**config.mk**
```make
export PLATFORM = ihp-sg13g2
export DESIGN_NAME = uart_rx
export DESIGN_NICKNAME = d
export VERILOG_FILES = /design/src/rtl/uart_rx_pkg.sv /design/src/rtl/uart_rx_bit_sync.sv /design/src/rtl/uart_rx.sv
export SDC_FILE = /design/constraint.sdc
export NUM_CORES = 1
export LEC_CHECK = 0
export BUFFER_PORTS_ARGS = -buffer_cell sg13g2_buf_2
export CORE_UTILIZATION = 55
export DETAILED_ROUTE_END_ITERATION = 10
export GPL_ROUTABILITY_DRIVEN = 0
export PLACE_DENSITY = 0.77
export SLEW_MARGIN = 20
export SYNTH_ARGS = -nofsm -noshare
export SYNTH_HDL_FRONTEND = slang
export SYNTH_SLANG_ARGS = --single-unit
```
**constraint.sdc**
```tcl
create_clock -name clk -period 3 [get_ports clk]
set_clock_uncertainty 0.2 [all_clocks]
set_input_delay 0.15 -clock clk [delete_from_list [all_inputs] [get_ports clk]]
set_output_delay 0.15 -clock clk [all_outputs]
set_load 0.05 [all_outputs]
```
**src/rtl/uart_rx_pkg.sv**
```systemverilog
// Shared UART types and helpers: receiver state encoding, data width and
// the baud divider calculation used by the rx (and later tx) blocks.
package lib_uart;

  typedef enum logic [1:0] {IDLE, START, DATA, STOP} UART_RX_STATE;

  localparam int UART_DATA_BITS = 8;

  function automatic int clks_per_bit(input int clk_hz, input int baud);
    return clk_hz / baud;
  endfunction

endpackage

```
**src/rtl/uart_rx_bit_sync.sv**
```systemverilog
// Two-flop synchroniser for a single asynchronous bit, with a selectable
// reset value so idle-high lines do not glitch low coming out of reset.
module bit_sync #(
  parameter logic RESET_VAL = 1'b1
) (
  input  logic clk,
  input  logic reset,
  input  logic d,
  output logic q
);

  logic meta;

  always_ff @(posedge clk) begin
    if (reset) begin
      meta <= RESET_VAL;
      q    <= RESET_VAL;
    end else begin
      meta <= d;
      q    <= meta;
    end
  end

endmodule

```
**src/rtl/uart_rx.sv**
```systemverilog
// 8N1 UART receiver feeding the cpu: holds each byte with a level flag until
// the cpu acknowledges it, and reports overrun and framing errors as sticky bits.
module uart_rx
  import lib_uart::*;
#(
  parameter int CLK_HZ = 12_000_000,
  parameter int BAUD   = 115_200
) (
  input  logic       clk,
  input  logic       reset,
  input  logic       rx,
  output logic [7:0] rx_data,
  output logic       irr,
  input  logic       ack,
  output logic       overrun,
  output logic       frame_err
);

  localparam int CLKS_PER_BIT = clks_per_bit(CLK_HZ, BAUD);
  localparam int HALF_BIT     = CLKS_PER_BIT / 2;
  localparam int CNT_W        = $clog2(CLKS_PER_BIT);

  UART_RX_STATE state, state_next;
  logic [CNT_W-1:0]          cnt, cnt_next;
  logic [2:0]                bitidx, bitidx_next;
  logic [UART_DATA_BITS-1:0] shreg, shreg_next;
  logic rx_s, rx_s_prev;
  logic ack_q, ack_rise;
  logic byte_done, stop_bad;

  bit_sync #(.RESET_VAL(1'b1)) u_rx_sync (
    .clk   (clk),
    .reset (reset),
    .d     (rx),
    .q     (rx_s)
  );

  assign ack_rise = ack & ~ack_q;

  always_ff @(posedge clk) begin
    if (reset) begin
      state     <= IDLE;
      cnt       <= '0;
      bitidx    <= '0;
      shreg     <= '0;
      rx_s_prev <= 1'b1;
      ack_q     <= 1'b0;
    end else begin
      state     <= state_next;
      cnt       <= cnt_next;
      bitidx    <= bitidx_next;
      shreg     <= shreg_next;
      rx_s_prev <= rx_s;
      ack_q     <= ack;
    end
  end

  // Start is re-checked at mid-bit so short glitches fall back to IDLE;
  // data and stop bits are then sampled one full bit period apart.
  always_comb begin
    state_next  = state;
    cnt_next    = cnt;
    bitidx_next = bitidx;
    shreg_next  = shreg;
    byte_done   = 1'b0;
    stop_bad    = 1'b0;
    case (state)
      IDLE: begin
        cnt_next = '0;
        if (rx_s_prev && !rx_s) state_next = START;
      end
      START: begin
        if (cnt == CNT_W'(HALF_BIT - 1)) begin
          cnt_next = '0;
          if (!rx_s) begin
            state_next  = DATA;
            bitidx_next = '0;
          end else begin
            state_next = IDLE;
          end
        end else begin
          cnt_next = cnt + CNT_W'(1);
        end
      end
      DATA: begin
        if (cnt == CNT_W'(CLKS_PER_BIT - 1)) begin
          cnt_next    = '0;
          shreg_next  = {rx_s, shreg[UART_DATA_BITS-1:1]};
          bitidx_next = bitidx + 3'd1;
          if (bitidx == 3'd7) state_next = STOP;
        end else begin
          cnt_next = cnt + CNT_W'(1);
        end
      end
      STOP: begin
        if (cnt == CNT_W'(CLKS_PER_BIT - 1)) begin
          cnt_next   = '0;
          state_next = IDLE;
          byte_done  = rx_s;
          stop_bad   = ~rx_s;
        end else begin
          cnt_next = cnt + CNT_W'(1);
        end
      end
      default: state_next = IDLE;
    endcase
  end

  // An ack edge landing on the delivery cycle frees the holding register,
  // so the new byte replaces the old one instead of counting as an overrun.
  always_ff @(posedge clk) begin
    if (reset) begin
      rx_data   <= '0;
      irr       <= 1'b0;
      overrun   <= 1'b0;
      frame_err <= 1'b0;
    end else begin
      if (byte_done) begin
        if (!irr || ack_rise) begin
          rx_data <= shreg;
          irr     <= 1'b1;
          if (ack_rise) begin
            overrun   <= 1'b0;
            frame_err <= 1'b0;
          end
        end else begin
          overrun <= 1'b1;
        end
      end else if (ack_rise) begin
        irr       <= 1'b0;
        overrun   <= 1'b0;
        frame_err <= 1'b0;
      end
      if (stop_bad) frame_err <= 1'b1;
    end
  end

endmodule

```
==> summary.md, run 1 <==
| Metric | Value |
|---|---|
| Die H | around 110 um |
| CORE AREA | 5270 um^2 |
| Hold Fails Final Rpt | 0 |
| HPWL Detailed | between 3000 and 4000 um |
| Pin slew with the least headroom to its limit | 0.431 ns |
| Vias in the first global route | roughly 1400 |
| Clock Latency Late Sink | approximately 0.22 ns |
| FMAX | 0.598 GHz |
| Die width | between 100 and 150 um |
| WL per Instance | 19.7 um |
| PwrDens | between 200 and 250 nW/um^2 |
| WP data required | around 2.9 ns |
| H-tree depth | 3 |
| Setup_tns | 0 ns |
| TritonCTS clock tree | built |
| Clk buf depth | 2 |
| Mapped Cells | between 150 and 200 |
| CP Launch Type | register |
| Dpl cells | around 220 |
| Post-Route WL | 4720 um |
| Cts bufs inserted | 9 |
| Fin cells | 239 |
| Endpoint class of the critical path | register |
| Die ar. | between 10000 and 15000 um^2 |
| Worst min path class | register to register |
| Buffers on Ports | 14 |
| N_taps | 0 |
| Average vias per placed instance | ~5.6 |
| Synth Cell Area | between 3000 and 4000 um^2 |
| Ys Warns | 1 |
| Area Overhead vs Synth | 19.0% |
| Clock-pin slew on the worst setup and hold paths | 0.04 ns |
| Final ANT Viol Nets | 0 |
| Pins Over Slew Limit | 0 |
| Final setup viols | 0 |
| Top-Level Pins | 15 |
| Max-cap check violation count | 0 |
| Clk Tree Root Cell | buf_4 |
| Post-DP Area | roughly 3400 um^2 |
| Share of cells above drive strength 1 | roughly a tenth |
| Slew margin rel. | approximately 83% |
| Peak VDD IR | 0.00148 V |
| Sink Count | 35 |
| GRT Total Usage | 5.89% |
| Final cycle utilization of the critical path | a little under three fifths |
| Residual DRC | 0 |
| Mean Syn Cell Area | approximately 18 um^2 |
| Worst Setup Path Type | register to register |
| Placement row count | 19 |
| Register area share after synthesis | ~57% |
| Netlist cell types | 28 |
| Design area | roughly 3600 um^2 |
| # resized after CTS | 0 |
| Primary FF master, synth | dfrbpq_1 |
| Starting density of the core | 57.1% |
| Pins over their fanout limit | 0 |
| Synthesized flop and latch total | 35 |
| Largest net degree at the start of global routing | 9 |
| Congestion Overflow GR | 0 |
| Crit path time final | ~1.7 ns |
| RSZ-0062 raised after global routing | no |
| Number of diodes | 0 |
| Final nets | between 200 and 250 |
| Status | finished clean |
| First-pass GRT wire length | roughly 7800 um |
| Static leakage | roughly 120 nW |
| 1st-iter DRT viols | 78 |
| Crit path arrival time | 1.56 ns |
| # fillers | roughly 270 |
| Via Count | around 1300 |
| CP max FO | 8 |
| Pre-antenna DRT Iters | 4 |
| Antenna violations before repair | 0 |
## cell usage in the layout (no fill, tap or decap), types with 3 or more instances in the layout
| master | Yosys | routed |
|---|---|---|
| dlygate4sd3_1 | 0 | 3 |
| and2_1 | 3 | 3 |
| tiehi | 1 | 35 |
| a22oi_1 | 3 | 3 |
| a21oi_1 | 23 | 23 |
| nand2_1 | 22 | 22 |
| inv_1 | 4 | 9 |
| buf_1 | 5 | 11 |
| nand4_1 | 15 | 15 |
| xor2_1 | 4 | 4 |
| buf_4 | 0 | 9 |
| o21ai_1 | 12 | 12 |
| nor2_1 | 9 | 9 |
| buf_2 | 3 | 14 |
| nor3_1 | 5 | 5 |
| or2_1 | 3 | 3 |
| nand3_1 | 4 | 4 |
| nor2b_1 | 3 | 3 |
| dfrbpq_1 | 35 | 35 |
| nand2b_1 | 4 | 4 |
## report_power, final
| part | switching (mW) | internal (mW) |
|---|---|---|
| Combinational | 0.0124 | 0.00658 |
| Sequential | 0.00139 | 0.629 |
| Clock | 0.105 | 0.115 |
| Total | 0.118 | 0.750 |
## cell type report
cell class | count | area (um^2) | share of cell area [%]
repair buffers | 28 | 256 | 7.13
clock inverters | 5 | 27.2 | 0.759
multi-input cells | 123 | 1180 | 33.0
clock buffers | 9 | 131 | 3.64
flip-flops and latches | 35 | 1710 | 47.8
tie cells | 35 | 254 | 7.08
inverters | 4 | 21.8 | 0.607
## registers in the layout, indices dropped and copies added, names as in the netlist
| register | flops |
|---|---|
| rx_s_prev | 1 |
| rx_data | 8 |
| overrun | 1 |
| u_rx_sync.q | 1 |
| bitidx | 3 |
| ack_q | 1 |
| cnt | 7 |
| shreg | 8 |
| frame_err | 1 |
| irr | 1 |
| u_rx_sync.meta | 1 |
| state | 2 |
## Yosys cell counts (all sizes together) (3+ instances only)
cell	number	area share [%]
nor4	3	1.4
nor2	9	2.2
nor3	5	1.5
nand2	22	5.3
nor2b	3	0.90
o21ai	12	3.6
buf	9	2.9
nand3	4	1.2
xor2	4	1.9
nand4	15	5.4
a22oi	3	1.1
nand2b	4	1.2
a21oi	23	6.9
or2	3	0.90
inv	4	0.72
dfrbpq	35	57
and2	3	0.90
## through the flow
stage          setup WS [ns]  utilization, %  power, mW  hold WS (ns)
2_1_floorplan           1.76               -      0.649        0.0401
3_3_place_gp            1.42            64.1      0.653        0.0748
3_5_place_dp            1.37            64.1      0.653        0.0784
4_1_cts                 1.34            68.0      0.875        0.0932
5_1_grt                 1.18            68.0      0.897         0.109
6_report                1.33            68.0      0.869        0.0889
## timing repair
action | in CTS | in global routing
setup buffers | 0 | 0
endpoints found under the hold margin | 3 | 0
hold buffers | 3 | 0
## worst paths after layout
check | startpoint | end | slack (ns) | cells after the start
max | cnt[3] | rx_data[0] | 1.33 | 5
min | u_rx_sync.meta | u_rx_sync.q | 0.09 | 1
max reg2reg | cnt[3] | rx_data[0] | 1.33 | 5
min reg2reg | u_rx_sync.meta | u_rx_sync.q | 0.09 | 1
## layer usage
layer | track usage, % | vias up | routed length, um | share of wire, %
Metal3 | 9.15 | 13 | 2160 | 46
Metal2 | 15.2 | 595 | 2470 | 52
Metal4 | 0 | 0 | 97 | 2.1
Metal5 | 0 | - | 0 | 0
Metal1 | - | 735 | - | -
## cells by family (layout without fill, tap and decap cells)
family	Yosys count	after routing	share of synthesized area (%)
AO/OA/AOI/OAI	38	38	11.6
multiplexers	1	1	0.602
buffers and inverters	13	46	3.61
AND/OR/NAND/NOR	78	78	24.1
flip-flops	35	35	56.9
other	1	35	0.241
XOR/XNOR	6	6	2.89
## worst max-delay path, stage by stage, from the launching register on
cell and delay (ns):
dfrbpq_1 0.23, nand2b_1 0.21, nor4_1 0.42, buf_1 0.24, nand4_1 0.15, a21oi_1 0.09
No activity file was read; power rests on OpenSTA's default activity.
==> run 2, diff against run 1 <==
--- a/config.mk
+++ b/config.mk
@@ -6,10 +6,10 @@
 export NUM_CORES = 1
 export LEC_CHECK = 0
 export BUFFER_PORTS_ARGS = -buffer_cell sg13g2_buf_2
-export CORE_UTILIZATION = 55
+export CORE_UTILIZATION = 52
 export DETAILED_ROUTE_END_ITERATION = 10
 export GPL_ROUTABILITY_DRIVEN = 0
-export PLACE_DENSITY = 0.77
+export PLACE_DENSITY = 0.76
 export SLEW_MARGIN = 20
 export SYNTH_ARGS = -nofsm -noshare
 export SYNTH_HDL_FRONTEND = slang
==> constraint.sdc (replaced) <==
create_clock -name clk -period 1.5 [get_ports clk]
set_clock_uncertainty 0.2 [all_clocks]
set_input_delay 0.075 -clock clk [delete_from_list [all_inputs] [get_ports clk]]
set_output_delay 0.075 -clock clk [all_outputs]
set_load 0.05 [all_outputs]
==> run 2 against run 1 <==
  * Sequential power up 100%
  * Via count grew 3.1%
  * Highest routed layer unchanged
  * Power rose by 100%
  * Critical path depth up 1
  * Critical endpoint is now rx_data[5]
  * Clock power up 100%
  * Worst setup slack got worse by 1.2 ns
  * Largest power group unchanged
  * Sequential cell count did not move
==> summary.md, run 2 (synthesized netlist as in run 1, its figures left out) <==
| Metric | Value |
|---|---|
| Number of diodes | 0 |
| Cts bufs inserted | 9 |
| Hold Fails Final Rpt | 0 |
| N_taps | 0 |
| Top-Level Pins | 15 |
| 1st-iter DRT viols | 80 |
| CORE AREA | 5450 um^2 |
| Most frequent cells in the layout | dfrbpq_1 (35), tiehi (35), a21oi_1 (23), nand2_1 (22) |
| Die H | around 110 um |
| Clk Tree Root Cell | buf_4 |
| Sink Count | 35 |
| Share of cells above drive strength 1 | between 10% and 20% |
| Area Overhead vs Synth | 21.4% |
| TritonCTS clock tree | built |
| Placement row count | 19 |
| GRT Total Usage | a little over 6% |
| Antenna violations before repair | 0 |
| Vias in the first global route | about 1400 |
| Top Registers | rx_data x8, shreg x8, cnt x7 |
| Worst Setup Path Type | register to register |
| Slew margin rel. | approximately 90% |
| RSZ-0062 raised after global routing | no |
| H-tree depth | 3 |
| Die ar. | between 10000 and 15000 um^2 |
| Max-cap check violation count | 0 |
| GR Layer Usage Metal2 | 15.9% |
| Dpl ws | between 0.06 and 0.07 ns |
| Largest net degree at the start of global routing | 9 |
| Metal3 Usage GRT | a little under a tenth |
| Post-route setup slack | 0.111 ns |
| Post-Route WL | roughly 5000 um |
| Via Count | ~1400 |
| Metal3 wire length | about 2200 um |
| Pre-antenna DRT Iters | 6 |
| Max stage delay on crit path | approximately 0.24 ns |
| Worst Path Buf+Inv | 2 |
| Static leakage | between 100 and 150 nW |
| Residual DRC | 0 |
| WL per Instance | 20.0 um |
| Average vias per placed instance | about 5.7 |
| Final nets | 246 |
| FMAX | 0.720 GHz |
| Pins Over Slew Limit | 0 |
| Clk buf depth | 2 |
| Endpoint class of the critical path | register |
| HPWL Detailed | 3680 um |
| Design area | 3660 um^2 |
| Final Core Density | 67.2% |
| Crit-path slowest cell | or4_1 |
| Hold slack | 0.0965 ns |
| Starting density of the core | 55.3% |
| Die width | 111 um |
| Crit path arrival time | approximately 1.3 ns |
| Final ANT Viol Nets | 0 |
| Peak VDD IR | a little under 0.007 V |
| DR WL Metal4 | roughly 140 um |
| Worst path cell trace | nand2b_1, buf_1, or4_1, buf_2, o21ai_1, a21oi_1 |
| First-pass GRT wire length | around 8400 um |
| Crit path time final | roughly 1.4 ns |
| Final total power | between 1.5 and 2 mW |
| Clock Latency Late Sink | 0.22 ns |
| Post-DP Area | around 3400 um^2 |
| # fillers | approximately 280 |
| GRT busiest layer | Metal2 |
| CP Launch Type | register |
| Final cycle utilization of the critical path | 92.6% |
| Pin slew with the least headroom to its limit | roughly 0.25 ns |
| Final setup viols | 0 |
| GRT Metal4 Usage | 0% |
| Congestion Overflow GR | 0 |
| Clock-pin slew on the worst setup and hold paths | 0.04 ns |
| Dpl cells | approximately 230 |
| Worst path top cell family by delay | simple AND/OR/NAND/NOR gates |
| Setup_tns | 0 ns |
| Status | finished clean |
| Pins over their fanout limit | 0 |
| Buffers on Ports | 14 |
| Worst min path class | register to register |
| PwrDens | between 400 and 500 nW/um^2 |
| Fin cells | roughly 250 |
| DRT Metal2 WL | between 2000 and 3000 um |
| WP data required | ~1.4 ns |
| CP max FO | 8 |
[run 2: changes by cell type in the layout (fill, tap and decap cells not counted), sizes merged]
| cell | delta |
|---|---|
| buf | +6 |
[run 2: report_power, final]
| group | internal (mW) | switching [mW] |
|---|---|---|
| combinational | 0.0132 | 0.0247 |
| clock | 0.229 | 0.211 |
| sequential | 1.26 | 0.00276 |
| total | 1.50 | 0.238 |
[run 2: metal layers]
| layer | vias up | share of wire, % |
|---|---|---|
| Metal1 | 748 | - |
| Metal2 | 606 | 53 |
| Metal3 | 31 | 44 |
| Metal4 | 0 | 2.8 |
| Metal5 | - | 0 |
[run 2: layout make-up]
cell class              count  area (um^2)  area share, %
repair buffers             34          318           8.68
clock inverters             5         27.2          0.744
inverters                   4         21.8          0.595
tie cells                  35          254           6.94
flip-flops and latches     35         1710           46.9
multi-input cells         123         1190           32.6
clock buffers               9          131           3.57
[run 2: tightest hold or removal path, cell delays in order, from the launching register on]
cell      delay, ns
dfrbpq_1       0.18
inv_1          0.03
a21oi_1        0.05
[run 2: path summary, 6_finish.rpt]
kind,depth (start not counted),endpoint,startpoint,slack [ns]
max,6,rx_data[5],cnt[3],0.11
min,2,overrun,overrun,0.1
max reg2reg,6,rx_data[5],cnt[3],0.11
min reg2reg,2,overrun,overrun,0.1
[run 2: repair_timing]
| action | 4_1_cts | 5_1_grt |
|---|---|---|
| resized for setup | 0 | 2 |
| setup buffers | 0 | 1 |
| endpoints found under the setup margin | 0 | 7 |
| hold endpoints to repair | 9 | 0 |
| hold buffers | 3 | 0 |
==> run 3, diff against run 2 <==
--- a/config.mk
+++ b/config.mk
@@ -5,11 +5,12 @@
 export SDC_FILE = /design/constraint.sdc
 export NUM_CORES = 1
 export LEC_CHECK = 0
-export BUFFER_PORTS_ARGS = -buffer_cell sg13g2_buf_2
-export CORE_UTILIZATION = 52
+export CORE_MARGIN = 24
+export CORE_UTILIZATION = 55
 export DETAILED_ROUTE_END_ITERATION = 10
+export DONT_BUFFER_PORTS = 1
 export GPL_ROUTABILITY_DRIVEN = 0
-export PLACE_DENSITY = 0.76
+export PLACE_DENSITY = 0.74
 export SLEW_MARGIN = 20
 export SYNTH_ARGS = -nofsm -noshare
 export SYNTH_HDL_FRONTEND = slang
==> constraint.sdc (replaced) <==
create_clock -name clk -period 1.31 [get_ports clk]
set_clock_uncertainty 0.2 [all_clocks]
set_input_delay 0.0655 -clock clk [delete_from_list [all_inputs] [get_ports clk]]
set_output_delay 0.0655 -clock clk [all_outputs]
set_load 0.05 [all_outputs]
==> run 3 against run 2 <==
  * Highest routed layer unchanged
  * The flow now finishes with violations (hold timing)
  * Sequential cell count unchanged
  * Worst hold slack got worse by 0.40 ns
  * Sequential share of layout area decreased by 1.1 points
  * Count of clock-buffer cells in the layout unchanged
  * Combinational power increased by 5%
  * Via count increased by 3.5%
  * Largest cell class unchanged
  * Clock power increased by 17%
  * Power increased by 15%
  * Global-route usage decreased by 1.0 points
  * Largest power group unchanged
  * Sequential power increased by 14%
  * Final cell count increased by 1.2%
  * Critical path depth increased by 1
==> summary.md, run 3 (synthesized netlist as in run 1, its figures left out) <==
| Metric | Value |
|---|---|
| Antenna violations before repair | 0 |
| Clk buf depth | 2 |
| Worst Setup Path Type | register to register |
| Switching Fraction | roughly 14% |
| Buffers on Ports | 0 |
| Post-DP Area | 3360 um^2 |
| 1st-iter DRT viols | between 100 and 150 |
| # fillers | roughly 220 |
| WHS Path Cells | 1 |
| Pins over their fanout limit | 0 |
| Area Overhead vs Synth | 24.8% |
| R2r setup slk | roughly 0.037 ns |
| Residual DRC | 0 |
| Clock Latency Late Sink | roughly 0.23 ns |
| CORE AREA | 5030 um^2 |
| Crit path arrival time | between 1 and 1.5 ns |
| Fin cells | about 250 |
| Max stage delay on crit path | between 0.2 and 0.25 ns |
| PwrDens | 531 nW/um^2 |
| Die width | approximately 120 um |
| Final ANT Viol Nets | 0 |
| Max-cap check violation count | 0 |
| Sink Count | 35 |
| Crit path time final | 1.27 ns |
| Die H | around 120 um |
| Violated checks | hold timing |
| Hold slack | -0.307 ns |
| Worst path depth | 7 |
| Static leakage | about 100 nW |
| Slew margin rel. | around 90% |
| FMAX | roughly 0.8 GHz |
| Cell Int Power | ~1.7 mW |
| CTS Hold Bufs | 8 |
| Worst Path Buf+Inv | 4 |
| Vias in the first global route | 1360 |
| Final cycle utilization of the critical path | 97.2% |
| Final setup viols | 0 |
| CP Launch Type | register |
| Cts bufs inserted | 9 |
| Gate power share | 2.0% |
| Most frequent cells in the layout | tiehi (35), dfrbpq_1 (31), nand2_1 (21), a21oi_1 (21), buf_1 (20) |
| Clock-pin slew on the worst setup and hold paths | around 0.050 ns |
| Peak VDD IR | ~0.004 V |
| Most common cell after layout, fill and taps aside | tiehi |
| Dpl cells | 218 |
| Design area | 3760 um^2 |
| Pin slew with the least headroom to its limit | around 0.25 ns |
| Worst R2R Path Depth | 7 |
| Die ar. | 14900 um^2 |
| Reg power frac | a little over 70% |
| Number of diodes | 0 |
| TritonCTS clock tree | built |
| Worst path cell trace | buf_1, inv_1, nor4_2, buf_2, buf_8, nand4_1, a21oi_1 |
| Average vias per placed instance | approximately 5.8 |
| N_taps | 0 |
| Share of cells above drive strength 1 | roughly 11% |
| Via Count | 1434 |
| H-tree depth | 3 |
| Hold Fails Final Rpt | 21 |
| First-pass GRT wire length | 8190 um |
| GRT Total Usage | ~5.1% |
| Starting density of the core | between 50% and 60% |
| Worst path top cell family by delay | buffers and inverters |
| Top Registers | rx_data x8, shreg x8, cnt x7 |
| Final Core Density | between 70 and 80% |
| Endpoint class of the critical path | register |
| Final nets | approximately 250 |
| P_sw | about 280 uW |
| Clk network pwr share | between 20 and 30% |
| Placement row count | 18 |
| RSZ-0062 raised after global routing | yes |
| Clk Tree Root Cell | buf_4 |
| Post-Route WL | about 5200 um |
| Crit-path slowest cell | dfrbpq_2 |
| Top-Level Pins | 15 |
| CP max FO | 7 |
| Pins Over Slew Limit | 0 |
| WL per Instance | around 21 um |
| Pre-antenna DRT Iters | 4 |
| WP data required | 1.21 ns |
| Status | finished, violations left |
| Congestion Overflow GR | 0 |
| Final total power | around 2.0 mW |
| HPWL Detailed | ~3700 um |
| Worst min path class | input port to register |
| Largest net degree at the start of global routing | 28 |
==> run 3: stage by stage <==
stage,TNS [ns],setup slack (ns)
after floorplan,0,0.0700
after global placement,0,0.0391
after detailed placement,0,0.00425
after CTS,0,0.00772
after global routing,-0.199,-0.0348
final,0,0.0373
==> run 3: worst paths after layout <==
| path | start | to |
|---|---|---|
| hold / removal | reset | rx_data[7] |
| setup reg to reg | state[1] | rx_data[6] |
| hold reg to reg | shreg[2] | shreg[2] |
| setup / recovery | state[1] | rx_data[6] |
==> run 3: power groups by stage <==
stage,Combinational (mW),Sequential [mW],Clock [mW]
after global placement,0.0249,1.46,0
final,0.0397,1.44,0.514
after floorplan,0.0273,1.46,0
after detailed placement,0.0252,1.46,0
after global routing,0.0450,1.44,0.572
after CTS,0.0369,1.44,0.527
==> run 3: layout make-up <==
cell class                 count  area, um^2  share of cell area (%)
sequential                    35        1720                    45.8
clock buffer                   9         131                    3.47
timing repair buffer          37         397                    10.6
tie                           35         254                    6.75
multi-input combinational    123        1210                    32.1
clock inverter                 5        27.2                   0.724
inverter                       4        21.8                   0.579
==> run 3: layer usage <==
layer / up-vias / part of all wire (%) / routed length (um) / GRT usage, %
Metal1: 757 / - / - / -
Metal3: 35 / 46 / 2380 / 8.48
Metal2: 642 / 51 / 2650 / 12.5
Metal5: - / 0 / 0 / 0
Metal4: 0 / 3.8 / 198 / 0.0965
==> run 3: worst reg2reg max path, stage by stage, from the launching register on <==
cell	delay [ns]
dfrbpq_2	0.21
buf_1	0.08
inv_1	0.05
nor4_2	0.16
buf_2	0.14
buf_8	0.09
nand4_1	0.13
a21oi_1	0.10
==> run 3: repair_timing <==
item | 4_1_cts | 5_1_grt
hold endpoints to repair | 35 | 21
setup buffers | 2 | 6
pin swaps | 2 | 4
setup endpoints to repair | 6 | 21
resized for setup | 3 | 11
